$ cat src/rtl/sys_ctrl_sched.sv
// System controller: decodes UART command bytes into register-file writes and
// reads and ALU operations, then returns results to the TX FIFO. One byte is
// accepted per RX_D_VLD pulse. All outputs are registered.
//
// Strobe semantics: RX_D_VLD, RF_RD_VLD and ALU_OUT_VLD are one-cycle "valid"
// pulses. They are consumed only in the state that waits for them and are
// dropped in every other state. FIFO_FULL is the inverse of "ready" for TX.
// A byte moves on the cycle when TX_D_VLD is high, and TX_D_VLD is only raised
// when FIFO_FULL was low at the deciding edge. RF_WR_EN, RF_RD_EN, ALU_EN and
// TX_D_VLD are one-cycle pulses. Their address, data and function buses hold
// their last value while the pulse is low.
module sys_ctrl_sched #(
  parameter int DATA_WIDTH = 8,
  parameter int ADDR_WIDTH = 4
) (
  input  logic                      REF_CLK,
  input  logic                      RST,
  input  logic [DATA_WIDTH-1:0]     RX_P_DATA,
  input  logic                      RX_D_VLD,
  input  logic [DATA_WIDTH-1:0]     RF_RD_DATA,
  input  logic                      RF_RD_VLD,
  input  logic [2*DATA_WIDTH-1:0]   ALU_OUT,
  input  logic                      ALU_OUT_VLD,
  input  logic                      FIFO_FULL,
  output logic                      RF_WR_EN,
  output logic                      RF_RD_EN,
  output logic [ADDR_WIDTH-1:0]     RF_ADDR,
  output logic [DATA_WIDTH-1:0]     RF_WR_DATA,
  output logic                      ALU_EN,
  output logic [3:0]                ALU_FUN,
  output logic                      CLK_GATE_EN,
  output logic [DATA_WIDTH-1:0]     TX_P_DATA,
  output logic                      TX_D_VLD,
  output logic [3:0]                dbg_state
);

  typedef enum logic [3:0] {
    IDLE     = 4'd0,
    WR_ADDR  = 4'd1,
    WR_DATA  = 4'd2,
    RD_ADDR  = 4'd3,
    RD_WAIT  = 4'd4,
    TX_RD    = 4'd5,
    OPA      = 4'd6,
    OPB      = 4'd7,
    FUN      = 4'd8,
    ALU_WAIT = 4'd9,
    TX_LSB   = 4'd10,
    TX_MSB   = 4'd11
  } state_t;

  localparam logic [DATA_WIDTH-1:0] CMD_WR  = DATA_WIDTH'(8'hAA);
  localparam logic [DATA_WIDTH-1:0] CMD_RD  = DATA_WIDTH'(8'hBB);
  localparam logic [DATA_WIDTH-1:0] CMD_ALU = DATA_WIDTH'(8'hCC);
  localparam logic [DATA_WIDTH-1:0] CMD_FUN = DATA_WIDTH'(8'hDD);

  state_t                    state_q, state_d;
  logic [ADDR_WIDTH-1:0]     wr_addr_q, wr_addr_d;
  logic [DATA_WIDTH-1:0]     rd_data_q, rd_data_d;
  logic [2*DATA_WIDTH-1:0]   alu_res_q, alu_res_d;

  logic                      wr_en_d, rd_en_d, alu_en_d, tx_vld_d, gate_d;
  logic [ADDR_WIDTH-1:0]     rf_addr_d;
  logic [DATA_WIDTH-1:0]     wr_data_d, tx_data_d;
  logic [3:0]                alu_fun_d;

  // A TX push waits for FIFO space. It also waits out the cycle of a previous
  // push, so that back-to-back result bytes never produce two adjacent strobes.
  logic tx_ok;
  assign tx_ok = !FIFO_FULL && !TX_D_VLD;

  assign dbg_state = state_q;

  // Next-state and next-output decode; strobes default low, buses hold.
  always_comb begin
    state_d   = state_q;
    wr_addr_d = wr_addr_q;
    rd_data_d = rd_data_q;
    alu_res_d = alu_res_q;
    wr_en_d   = 1'b0;
    rd_en_d   = 1'b0;
    alu_en_d  = 1'b0;
    tx_vld_d  = 1'b0;
    gate_d    = CLK_GATE_EN;
    rf_addr_d = RF_ADDR;
    wr_data_d = RF_WR_DATA;
    alu_fun_d = ALU_FUN;
    tx_data_d = TX_P_DATA;
    case (state_q)
      IDLE: begin
        if (RX_D_VLD) begin
          if (RX_P_DATA == CMD_WR)       state_d = WR_ADDR;
          else if (RX_P_DATA == CMD_RD)  state_d = RD_ADDR;
          else if (RX_P_DATA == CMD_ALU) state_d = OPA;
          else if (RX_P_DATA == CMD_FUN) state_d = FUN;
        end
      end
      WR_ADDR: begin
        if (RX_D_VLD) begin
          wr_addr_d = RX_P_DATA[ADDR_WIDTH-1:0];
          state_d   = WR_DATA;
        end
      end
      WR_DATA: begin
        if (RX_D_VLD) begin
          wr_en_d   = 1'b1;
          rf_addr_d = wr_addr_q;
          wr_data_d = RX_P_DATA;
          state_d   = IDLE;
        end
      end
      RD_ADDR: begin
        if (RX_D_VLD) begin
          rd_en_d   = 1'b1;
          rf_addr_d = RX_P_DATA[ADDR_WIDTH-1:0];
          state_d   = RD_WAIT;
        end
      end
      RD_WAIT: begin
        if (RF_RD_VLD) begin
          rd_data_d = RF_RD_DATA;
          state_d   = TX_RD;
        end
      end
      TX_RD: begin
        if (tx_ok) begin
          tx_vld_d  = 1'b1;
          tx_data_d = rd_data_q;
          state_d   = IDLE;
        end
      end
      OPA: begin
        if (RX_D_VLD) begin
          wr_en_d   = 1'b1;
          rf_addr_d = '0;
          wr_data_d = RX_P_DATA;
          state_d   = OPB;
        end
      end
      OPB: begin
        if (RX_D_VLD) begin
          wr_en_d   = 1'b1;
          rf_addr_d = ADDR_WIDTH'(1);
          wr_data_d = RX_P_DATA;
          state_d   = FUN;
        end
      end
      FUN: begin
        if (RX_D_VLD) begin
          alu_en_d  = 1'b1;
          alu_fun_d = RX_P_DATA[3:0];
          gate_d    = 1'b1;
          state_d   = ALU_WAIT;
        end
      end
      ALU_WAIT: begin
        if (ALU_OUT_VLD) begin
          alu_res_d = ALU_OUT;
          gate_d    = 1'b0;
          state_d   = TX_LSB;
        end
      end
      TX_LSB: begin
        if (tx_ok) begin
          tx_vld_d  = 1'b1;
          tx_data_d = alu_res_q[DATA_WIDTH-1:0];
          state_d   = TX_MSB;
        end
      end
      TX_MSB: begin
        if (tx_ok) begin
          tx_vld_d  = 1'b1;
          tx_data_d = alu_res_q[2*DATA_WIDTH-1:DATA_WIDTH];
          state_d   = IDLE;
        end
      end
      default: state_d = IDLE;
    endcase
  end

  // State, latched operands/results and registered outputs; reset abandons any command.
  always_ff @(posedge REF_CLK) begin
    if (RST) begin
      state_q     <= IDLE;
      wr_addr_q   <= '0;
      rd_data_q   <= '0;
      alu_res_q   <= '0;
      RF_WR_EN    <= 1'b0;
      RF_RD_EN    <= 1'b0;
      ALU_EN      <= 1'b0;
      TX_D_VLD    <= 1'b0;
      CLK_GATE_EN <= 1'b0;
      RF_ADDR     <= '0;
      RF_WR_DATA  <= '0;
      ALU_FUN     <= '0;
      TX_P_DATA   <= '0;
    end else begin
      state_q     <= state_d;
      wr_addr_q   <= wr_addr_d;
      rd_data_q   <= rd_data_d;
      alu_res_q   <= alu_res_d;
      RF_WR_EN    <= wr_en_d;
      RF_RD_EN    <= rd_en_d;
      ALU_EN      <= alu_en_d;
      TX_D_VLD    <= tx_vld_d;
      CLK_GATE_EN <= gate_d;
      RF_ADDR     <= rf_addr_d;
      RF_WR_DATA  <= wr_data_d;
      ALU_FUN     <= alu_fun_d;
      TX_P_DATA   <= tx_data_d;
    end
  end

endmodule

$ cat config.mk
export PLATFORM = asap7
export DESIGN_NAME = sys_ctrl_sched
export DESIGN_NICKNAME = d
export VERILOG_FILES = /design/src/rtl/sys_ctrl_sched.sv
export SDC_FILE = /design/constraint.sdc
export NUM_CORES = 1
export LEC_CHECK = 0
export BUFFER_PORTS_ARGS = -buffer_cell BUFx2_ASAP7_75t_R
export CORE_MARGIN = 1.5
export CORE_UTILIZATION = 40
export CORNER = BC
export DETAILED_ROUTE_END_ITERATION = 12
export GPL_ROUTABILITY_DRIVEN = 0
export GPL_TIMING_DRIVEN = 0
export PLACE_DENSITY = 0.71
export SYNTH_ARGS = -nofsm -noshare
export SYNTH_HDL_FRONTEND = slang
export SYNTH_SLANG_ARGS = --single-unit
$ cat constraint.sdc
# times in ps, capacitances in fF
create_clock -name REF_CLK -period 210 [get_ports REF_CLK]
set_clock_uncertainty 20 [all_clocks]
set_input_delay 10.5 -clock REF_CLK [delete_from_list [all_inputs] [get_ports REF_CLK]]
set_output_delay 10.5 -clock REF_CLK [all_outputs]
set_load 1 [all_outputs]
After elaboration in Yosys (flattened, before gate mapping)
Index checks and enable logic that the tools add are counted.
{ "op_classes": {"eq_ne": 29, "mux": 29, "bitwise": 4, "n_reduce_logical": 23} }
{ "ops": {"columns": ["operator", "count"], "rows": [
  ["$mux W4", 18],
  ["$pmux W4 S11", 1],
  ["$eq A8 B8 Y1 const B", 4],
  ["$mux W8", 3],
  ["$ne A2 B2 Y1 const B", 12],
  ["$pmux W8 S3", 1],
  ["$eq A4 B3 Y1 const B", 4],
  ["$eq A4 B4 Y1 const B", 4],
  ["$pmux W4 S4", 1],
  ["$reduce_and A12 Y1", 1],
  ["$reduce_and A2 Y1", 5],
  ["$reduce_or A2 Y1", 5],
  ["$eq A4 B2 Y1 const B", 2],
  ["$reduce_or A3 Y1", 2],
  ["$ne A5 B5 Y1 const B", 1],
  ["$reduce_and A5 Y1", 1],
  ["$eq A4 B1 Y1 const B", 1],
  ["$logic_not A4 Y1", 1],
  ["$mux W1", 4],
  ["$not A1 Y1", 4],
  ["$reduce_and A4 Y1", 1],
  ["$reduce_bool A4 Y1", 1],
  ["$reduce_and A3 Y1", 1],
  ["$reduce_bool A3 Y1", 1],
  ["other kinds (5)", 6]
]} }
{ "word_totals": {"register_bits": 61, "input_bits": 38, "out_inout_bits": 33} }

Depth between registers and ports, before layout
Gate-level depths: netlist of the first run.
{ "logic_depth": {"word_depth": 7, "depth_mapped": 8} }

Worst setup path before layout of the first run
OpenSTA, ideal clock, no wires.
{ "synth_timing": {"kind": "register to register", "start": "reg state_q[2] (netlist: dbg_state[2])", "end": "reg TX_P_DATA[6]", "arrival_ps": 180.6, "path_slack_ps": -5.8, "path_stages_with_launch": 9, "period_less_slack_ps": 215.8, "cell_sequence": "DFFHQNx1 > INVx4 > OR3x1 > BUFx6f > AO21x1 > BUFx6f > BUFx12f > NAND2x1 > OA211x2"} }
{ "synth_between": {"elab_chain_cells": 3, "elab_cells_between_ends": 9, "cone_classes": "eq/ne: 6; mux: 1; reduce/logical: 2"} }
{ "synth_rtl": {"columns": ["element", "line_no", "rtl"], "rows": [
  ["start, declared", "57", "state_t state_q, state_d;"],
  ["start signal, assigned", "198", "state_q <= state_d;"],
  ["$eq A4 B3 Y1 or $eq A4 B4 Y1 (tied branches)", "89", "case (state_q)"],
  ["$ne A2 B2 Y1 (no line) or $reduce_bool A3 Y1 (tied branches)", null, null],
  ["$reduce_and A4 Y1 (no line)", null, null],
  ["end signal, assigned", "210", "TX_P_DATA <= tx_data_d;"],
  ["end, declared", "32", "output logic [DATA_WIDTH-1:0] TX_P_DATA,"]
]} }
Parallel ways exist; a longest one is shown, timed or not.
A chain may end at the register's enable or synchronous reset.

Worst setup path after layout of the first run
{ "layout_timing": {"start": "reg state_q[0] (netlist: dbg_state[0])", "end": "reg state_q[2] (netlist: dbg_state[2])"} }
{ "layout_between": {"elab_chain_cells": 4, "elab_cells_between_ends": 27, "cone_classes": "eq/ne: 23; mux: 1; reduce/logical: 3"} }
{ "layout_rtl": {"columns": ["element", "line_no"], "rows": [
  ["$eq A4 B4 Y1 or $eq A4 B3 Y1 (tied branches)", "89"],
  ["$reduce_or A2 Y1 (no line)", null],
  ["$ne A2 B1 Y1 (no line)", null],
  ["$reduce_and A12 Y1 (no line)", null]
]} }
Parallel ways exist; a longest one is shown, timed or not.

==> metrics, run 1 <==
Residual DRC 0; slowest stage delay, CP 52 ps; DP HPWL 712 um; fmax 4.82 GHz; DIE WIDTH 13.4 um; WL M4 102 um; first-pass GRT wire length roughly 1.7 mm; post-synthesis cell type count 31; ys flop type DFFHQNx1; die area 180 um^2; Logic pwr share 38.6%; dominant cells by area after synthesis DFFHQNx1 41%, OA211x2 16%, NAND2x1 11%, INVx1 5.2%, AO21x1 3.0%; M2 Use GR 16.0%; RSZ-0062 raised after global routing true; Setup CP Type flip-flop to flip-flop; crit path DAT 224 ps; worst-path maximum fanout 6; Slew @ Worst Pin around 53 ps; sequential share of power between 40% and 50%; Clk pwr share 19.2%; drt pass-1 iters 4; chip height 13.4 um; final WL 1.09 mm; Top Usage Layer GRT M2; Hold Vio Cnt, Final 0; antenna cell count 0; via/cell ratio 6.20; site row count 38; clk root buf BUFx2; WP buf/inv 2; FF+latch count, synth 61; Startpoint Class flip-flop; WL/cell 1.71 um; routed wl M3 518 um; Initial Utilization 40.7%; xor/xnor share of the synthesized area less than 1%; status finished clean; 1st-iter DRT viols 65; post-synthesis cell area 43.3 um^2; NetSw 0.452 mW; Slew Limit Fails 0; pwr/cell area 22600 mW/mm^2; Leakage 42.3 nW; GRT Overall Usage 7.35%; share of cells above drive strength 1 59.9%; vias in the first global route 3721; Yosys top cell by area DFFHQNx1; crit end category flip-flop; syn_nets 380; cell mode on critical path BUFx3; setup violators final 0; Peak VDD IR 6.39 mV; worst path cell trace BUFx3 > OR4x1 > NAND2x1 > AO32x1 > BUFx3 > OR3x1 > AND4x1; syn_area_per_cell 0.127 um^2; Async SR Flop Fraction 0%; routing usage on M4 between 1.5 and 2%; family with the most delay on the worst path simple AND/OR/NAND/NOR gates; Clock Tree Buf Depth 2; Hold Path Class primary input to flip-flop; Synth top cells by count 61 x DFFHQNx1, 61 x OA211x2, 52 x NAND2x1, 51 x INVx1, 16 x BUFx2; io pins between 70 and 80; core area approximately 110 um^2; Worst slew margin 83.4%; clk sink count 61; CTS tree done; Finished Layout Cells 635; CP required 226 ps; NumNets Final 594; internal power 0.955 mW; Syn Inst Count around 340; setup_tns 0 ps; via count roughly 4000; largest family of logic cells by synthesized area compound AO/OA/AOI/OAI gates; Clock Pin Slew Worst Setup and Hold Paths 21 ps; simple-gate area share of the yosys netlist 22.0%; Syn-to-layout area delta 43.6%; H-tree levels 3; WL M2 408 um; sequential area share after synthesis 41.1%; top-area cell type share of the netlist area 41.1%; worst skew pair latency 45 ps; Tcrit/Tclk final 98.8%; adder-cell area share of the yosys netlist 0%; grt M3 use 14.7%; sw frac 32.1%; hold slack 3.61 ps; slowest stage cell, crit path DFFHQNx2; Num CTS Buffers 9; post-route antenna net violation count 0; compound-gate portion of the synthesized area 24.9%; largest net degree at the start of global routing 17; YS warnings 1; post-layout util ~58%; MaxCap Viol Count 0; IO Port Bufs 70; Final Critical Period 207 ps; gr ovfl total 0; Placed Instances 488
-- cells in the final DEF (no fill, tap or decap), types with 5 or more instances in the layout --
cell,n
BUFx6f,6
DFFHQNx1,58
OR2x2,11
OR3x1,9
BUFx3,16
BUFx2,215
NAND2x1,51
AO21x1,15
OAI21x1,6
AND4x1,6
INVx1,50
OA211x2,61
OA21x2,6
AND3x1,6
OR4x1,8
NOR2x1,5
-- repair_timing --
item                                    4_1_cts  5_1_grt
hold buffers                                103       19
endpoints found under the hold margin        51       10
cloned                                        0        1
setup buffers                                 5        8
resized for setup                             5       10
pin swaps                                     1        4
endpoints found under the setup margin       36       30
-- per-stage QoR --
| step | worst slack [ps] | total power [mW] | cell area (um^2) |
|---|---|---|---|
| after global routing | -0.775 | 1.45 | 62.2 |
| final | 2.54 | 1.41 | 62.2 |
| after global placement | -11.3 | 1.06 | 50.7 |
| after detailed placement | -12.5 | 1.06 | 50.7 |
| after floorplan | -0.592 | 0.963 | 43.4 |
| after CTS | -1.15 | 1.37 | 59.8 |
-- per-layer routing --
| layer | vias to the layer above | share of wire (%) |
|---|---|---|
| M7 | - | 0 |
| M6 | 0 | 0 |
| M1 | 1584 | - |
| M2 | 2054 | 38 |
| M5 | 0 | 5.3 |
| M4 | 62 | 9.4 |
| M3 | 234 | 48 |
-- tightest hold or removal path, cell delays in order --
cell and delay (ps):
BUFx2 11, BUFx2 14, BUFx2 13, OA211x2 20
BUFx2 13
-- cell type report --
class                   count  area (um^2)
plain buffers              23         2.38
inverters                  54         2.51
clock inverters             1       0.0729
flip-flops and latches     61         17.8
clock buffers              13         1.15
multi-input cells         201         20.7
well taps                  76         2.22
repair buffers            206         15.3
fillers                   564         44.2
-- sequential cells by signal (all words and copies together) (netlist names) --
register,flops
wr_addr_q,4
CLK_GATE_EN,1
dbg_state,4
RF_WR_EN,1
RF_RD_EN,1
ALU_FUN,4
alu_res_q,16
RF_ADDR,4
TX_P_DATA,8
rd_data_q,8
ALU_EN,1
TX_D_VLD,1
RF_WR_DATA,8
-- path summary, 6_finish.rpt --
path           startpoint             to  slack, ps  depth (start not counted)
min reg2reg    RF_ADDR[1]     RF_ADDR[1]         32                          2
max          dbg_state[0]   dbg_state[2]          3                          7
max reg2reg  dbg_state[0]   dbg_state[2]          3                          7
min          RX_P_DATA[6]  RF_WR_DATA[6]          4                          5
-- cell families after synthesis --
kind of cell,after synthesis
AOI/OAI and AO/OA,96
buffers and inverters,80
DFF,61
xor gates and xnor gates,2
and+or+nand+nor,103
-- power groups by stage --
stage	sequential, mW	combinational, mW	clock, mW
2_1_floorplan	0.607	0.355	0
3_3_place_gp	0.611	0.448	0
3_5_place_dp	0.612	0.450	0
4_1_cts	0.593	0.508	0.271
5_1_grt	0.598	0.568	0.284
6_report	0.594	0.543	0.270
No activity file was read; power rests on OpenSTA's default activity.
==> inputs of run 2 (changes only) <==
Settings changed: ABC_CLOCK_PERIOD_IN_PS set to 210, CTS_BUF_LIST set to BUFx2_ASAP7_75t_R.
==> metrics, run 2 (synthesis gave the netlist of run 1 again) <==
status finished clean; Worst slew margin between 80% and 90%; gr ovfl total 0; final setup margin 2.25 ps; worst skew pair latency between 40 and 50 ps; CTS tree done; Hold Vio Cnt, Final 0; clk sink count 61; family with the most delay on the worst path simple AND/OR/NAND/NOR gates; Startpoint Class flip-flop; via/cell ratio 6.28; total power around 1.4 mW; Hold Path Class primary input to flip-flop; post-layout util 58.1%; chip height 13.4 um; leading cell type in the layout, fill and taps excluded BUFx2; via count ~4000; crit path DAT 224 ps; antenna cell count 0; worst setup path start dbg_state[0]; largest net degree at the start of global routing 17; fillcell total 563; slowest stage cell, crit path DFFHQNx2; DP HPWL 712 um; slowest stage delay, CP 51 ps; Leakage around 42 nW; WP buf/inv 2; Residual DRC 0; 1st-iter DRT viols 73; fmax 4.81 GHz; first-pass GRT wire length around 1.7 mm; Reg-to-Reg Start dbg_state[0]; final WL 1.09 mm; Initial Utilization 40.7%; MaxCap Viol Count 0; worst path cell trace BUFx3 > OR4x1 > NAND2x1 > AO32x1 > BUFx3 > OR3x1 > AND4x1; Final Critical Period 208 ps; die area 180 um^2; Biggest register alu_res_q; cell mode on critical path BUFx3; setup violators final 0; RR Endpoint dbg_state[2]; H-tree levels 3; Crit path depth 7; share of cells above drive strength 1 around three fifths; Syn-to-layout area delta 42.9%; R2R depth 7; Tcrit/Tclk final a little over nine tenths; hold path startpoint RX_P_DATA[6]; WL/cell about 1.7 um; clk root buf BUFx2; Finished Layout Cells 634; worst reg-to-reg setup slack 2 ps; CP required 226 ps; Clock Pin Slew Worst Setup and Hold Paths 21 ps; Num CTS Buffers 9; worst-path maximum fanout 6; Setup CP Type flip-flop to flip-flop; Slew Limit Fails 0; most frequent cells in the layout 214 x BUFx2, 61 x OA211x2, 58 x DFFHQNx1; Largest register FFs 16; Peak VDD IR 6.35 mV; drt pass-1 iters 4; GRT Overall Usage approximately 7.4%; core area 106 um^2; vias in the first global route around 3700; site row count 38; Placed Instances between 400 and 500; RSZ-0062 raised after global routing true; setup_tns 0 ps; CP Capture Point dbg_state[2]; Slew @ Worst Pin 53.3 ps; Clock Tree Buf Depth 2; io pins 71; IO Port Bufs 70; post-route antenna net violation count 0; crit end category flip-flop; pwr/cell area 22100 mW/mm^2; DIE WIDTH 13.4 um; pre-CTS setup slack -12.5 ps; NumNets Final 593
==> run 2: changes by cell type in the layout (fill, tap and decap cells not counted) <==
| cell | change |
|---|---|
| INVx2 | +2 |
| BUFx4f | -1 |
| BUFx12 | -1 |
| BUFx2 | -1 |
==> run 2: through the flow <==
step / instance area (um^2) / hold slack (ps)
after global placement: 50.7 / 7.03
after global routing: 61.8 / 0.320
after CTS: 59.5 / -13.7
after floorplan: 43.4 / -14.2
final: 61.8 / 3.44
after detailed placement: 50.7 / 7.02
==> run 2: worst min-delay path by stage <==
stage | end | slack [ps] | cells after the start
finish | RF_WR_DATA[6] | 3 | 5
CTS | alu_res_q[12] | -14 | 4
detailed placement | CLK_GATE_EN | 7 | 2
floorplan | CLK_GATE_EN | -14 | 1
global route | RF_WR_DATA[6] | 0.3 | 5
global placement | CLK_GATE_EN | 7 | 2
==> run 2: worst register-to-register path: stages, from the launching register on <==
cell and delay [ps]:
DFFHQNx2 51, BUFx3 18, OR4x1 30, NAND2x1 9
AO32x1 18, BUFx3 19, OR3x1 15, AND4x1 21
==> run 2: per-layer routing <==
layer / track usage [%] / vias to the layer above / wire (um)
M1: - / 1582 / -
M2: 16.2 / 2084 / 408
M3: 14.6 / 251 / 519
M4: 1.70 / 62 / 107
M5: 3.27 / 0 / 56
M6: 0 / 0 / 0
M7: 0 / - / 0
==> run 2: what timing repair did <==
item                       4_1_cts  5_1_grt
setup endpoints to repair       36       29
hold endpoints to repair        51       10
cloned                           0        1
pin swaps                        1        4
hold buffers                   102       19
resized for setup                5       10
setup buffers                    5        8
==> run 2: area by class of cell <==
| class | instances | area (um^2) | area share [%] |
|---|---|---|---|
| Buffer | 23 | 2.38 | 3.84 |
| Sequential cell | 61 | 17.8 | 28.8 |
| Tap cell | 76 | 2.22 | 3.58 |
| Multi-Input combinational cell | 201 | 20.7 | 33.5 |
| Inverter | 54 | 2.51 | 4.05 |
| Clock inverter | 3 | 0.190 | 0.306 |
| Clock buffer | 11 | 0.802 | 1.30 |
| Timing Repair Buffer | 205 | 15.2 | 24.6 |
==> run 2: power breakdown <==
part / total [mW] / internal [mW] / switching, mW
registers: 0.594 / 0.548 / 0.0467
clock network: 0.230 / 0.0743 / 0.156
logic: 0.544 / 0.293 / 0.251
==> inputs of run 3 (changes only) <==
Settings changed: CELL_PAD_IN_SITES_DETAIL_PLACEMENT set to 1, CELL_PAD_IN_SITES_GLOBAL_PLACEMENT set to 1, PLACE_DENSITY 0.71 to 0.86.
==> metrics, run 3 (synthesis gave the netlist of run 1 again) <==
status finished with violations; failing checks setup timing; final WL 1.48 mm; clk root buf BUFx2; 1st-iter DRT viols 63; GRT Overall Usage 8.78%; crit end category flip-flop; worst reg-to-reg setup slack -7 ps; Top Usage Layer GRT M3; leading cell type in the layout, fill and taps excluded BUFx2; CP required 230 ps; die area 180 um^2; Leakage 43.5 nW; hold endpoint RF_WR_DATA[6]; family with the most delay on the worst path simple AND/OR/NAND/NOR gates; post-route antenna net violation count 0; worst-path maximum fanout 10; IO Port Bufs 70; drt pass-1 iters 2; NumNets Final 602; largest net degree at the start of global routing 17; hold slack about 2.6 ps; Tcrit/Tclk final 103%; Hold Vio Cnt, Final 0; pwr/cell area 22800 mW/mm^2; footprint of the multi-input gates 20.7 um^2; WL/cell 2.29 um; Setup CP Type flip-flop to flip-flop; via count 4268; hold path startpoint RX_P_DATA[6]; Worst slew margin 87.3%; via/cell ratio 6.62; Num CTS Buffers 9; fmax 4.61 GHz; worst skew pair latency 49 ps; MaxCap Viol Count 0; worst path cell trace BUFx4f > NAND2x2 > OR2x2 > AO21x1 > OA21x2 > OR5x1 > OAI21x1; Final Critical Period between 200 and 250 ps; Biggest register alu_res_q; Startpoint Class flip-flop; chip height 13.4 um; Peak VDD IR 6.31 mV; R2R depth 7; slowest stage delay, CP 51 ps; Hold Path Class primary input to flip-flop; crit path DAT about 240 ps; Largest register FFs 16; setup_tns -28.8 ps; most frequent cells in the layout 216 x BUFx2, 61 x OA211x2, 59 x DFFHQNx1; Storage cell area around 18 um^2; grt M3 use between 10% and 20%; routing usage on M4 2.12%; Reg-to-Reg Start dbg_state[3]; RSZ-0062 raised after global routing true; DP HPWL 780 um; clk sink count 61; io pins 71; WP buf/inv 1; Slew @ Worst Pin 40.6 ps; worst hold stages 5; Slew Limit Fails 0; fillcell total about 870; first-pass GRT wire length 1.98 mm; DIE WIDTH 13.4 um; Initial Utilization 40.7%; final setup margin -6.71 ps; CTS tree done; gr ovfl total 0; setup violators final 12; site row count 38; M2 Use GR 17.7%; H-tree levels 3; Syn-to-layout area delta 45.6%; Clock Pin Slew Worst Setup and Hold Paths 24 ps; antenna cell count 0; Residual DRC 0; Clock Tree Buf Depth 2; RR Endpoint dbg_state[3]; vias in the first global route 3921; slowest stage cell, crit path DFFHQNx1; core area 106 um^2; share of cells above drive strength 1 60.6%
-- run 3: area by class of cell --
type / instances / area share (%)
Clock inverter: 5 / 0.509
Multi-Input combinational cell: 201 / 32.9
Inverter: 54 / 3.98
Buffer: 24 / 4.16
Sequential cell: 61 / 28.3
Timing Repair Buffer: 213 / 25.4
Tap cell: 76 / 3.52
Clock buffer: 11 / 1.27
-- run 3: how the worst max path moves through the flow --
| stage | start | end | slack, ps | depth (start not counted) |
|---|---|---|---|---|
| floorplan | dbg_state[2] | TX_P_DATA[6] | -0.6 | 8 |
| global placement | dbg_state[0] | ALU_FUN[2] | -12 | 6 |
| detailed placement | dbg_state[0] | ALU_FUN[1] | -15 | 6 |
| CTS | dbg_state[0] | dbg_state[0] | -0.3 | 4 |
| global route | dbg_state[3] | dbg_state[3] | -9 | 7 |
| finish | dbg_state[3] | dbg_state[3] | -7 | 7 |
-- run 3: timing repair --
action | in CTS | in global routing
endpoints found under the setup margin | 37 | 37
setup buffers | 4 | 13
gates cloned | 0 | 1
gates resized for setup | 11 | 8
hold buffers | 102 | 23
hold endpoints to repair | 51 | 13
pin swaps | 2 | 5
-- run 3: tightest hold or removal path: cells and delay by family --
kind	cells	cell delay, ps
buffers and inverters	4	51
AOI/OAI and AO/OA	1	21
-- run 3: routing by layer --
metal / routed length (um) / share of wire [%] / vias up
M1: - / - / 1603
M2: 520 / 35 / 2294
M3: 759 / 51 / 305
M4: 127 / 8.6 / 66
M5: 67 / 4.5 / 0
M6: 0 / 0 / 0
M7: 0 / 0 / -
-- run 3: per-stage QoR --
step	utilization, %	setup WS (ps)	cell area (um^2)	total power, mW	cells
2_1_floorplan	-	-0.592	43.4	0.963	342
3_3_place_gp	47.6	-11.8	50.7	1.06	488
3_5_place_dp	47.6	-15.2	50.7	1.07	488
4_1_cts	56.2	-0.282	59.8	1.36	608
5_1_grt	59.2	-9.17	63.0	1.47	645
6_report	59.2	-6.71	63.0	1.44	645
-- run 3: power breakdown --
group | leakage, nW | internal, mW | switching, mW | total, mW
sequential | 10.1 | 0.547 | 0.0507 | 0.598
combinational | 32.7 | 0.310 | 0.278 | 0.587
clock | 0.674 | 0.0779 | 0.173 | 0.250
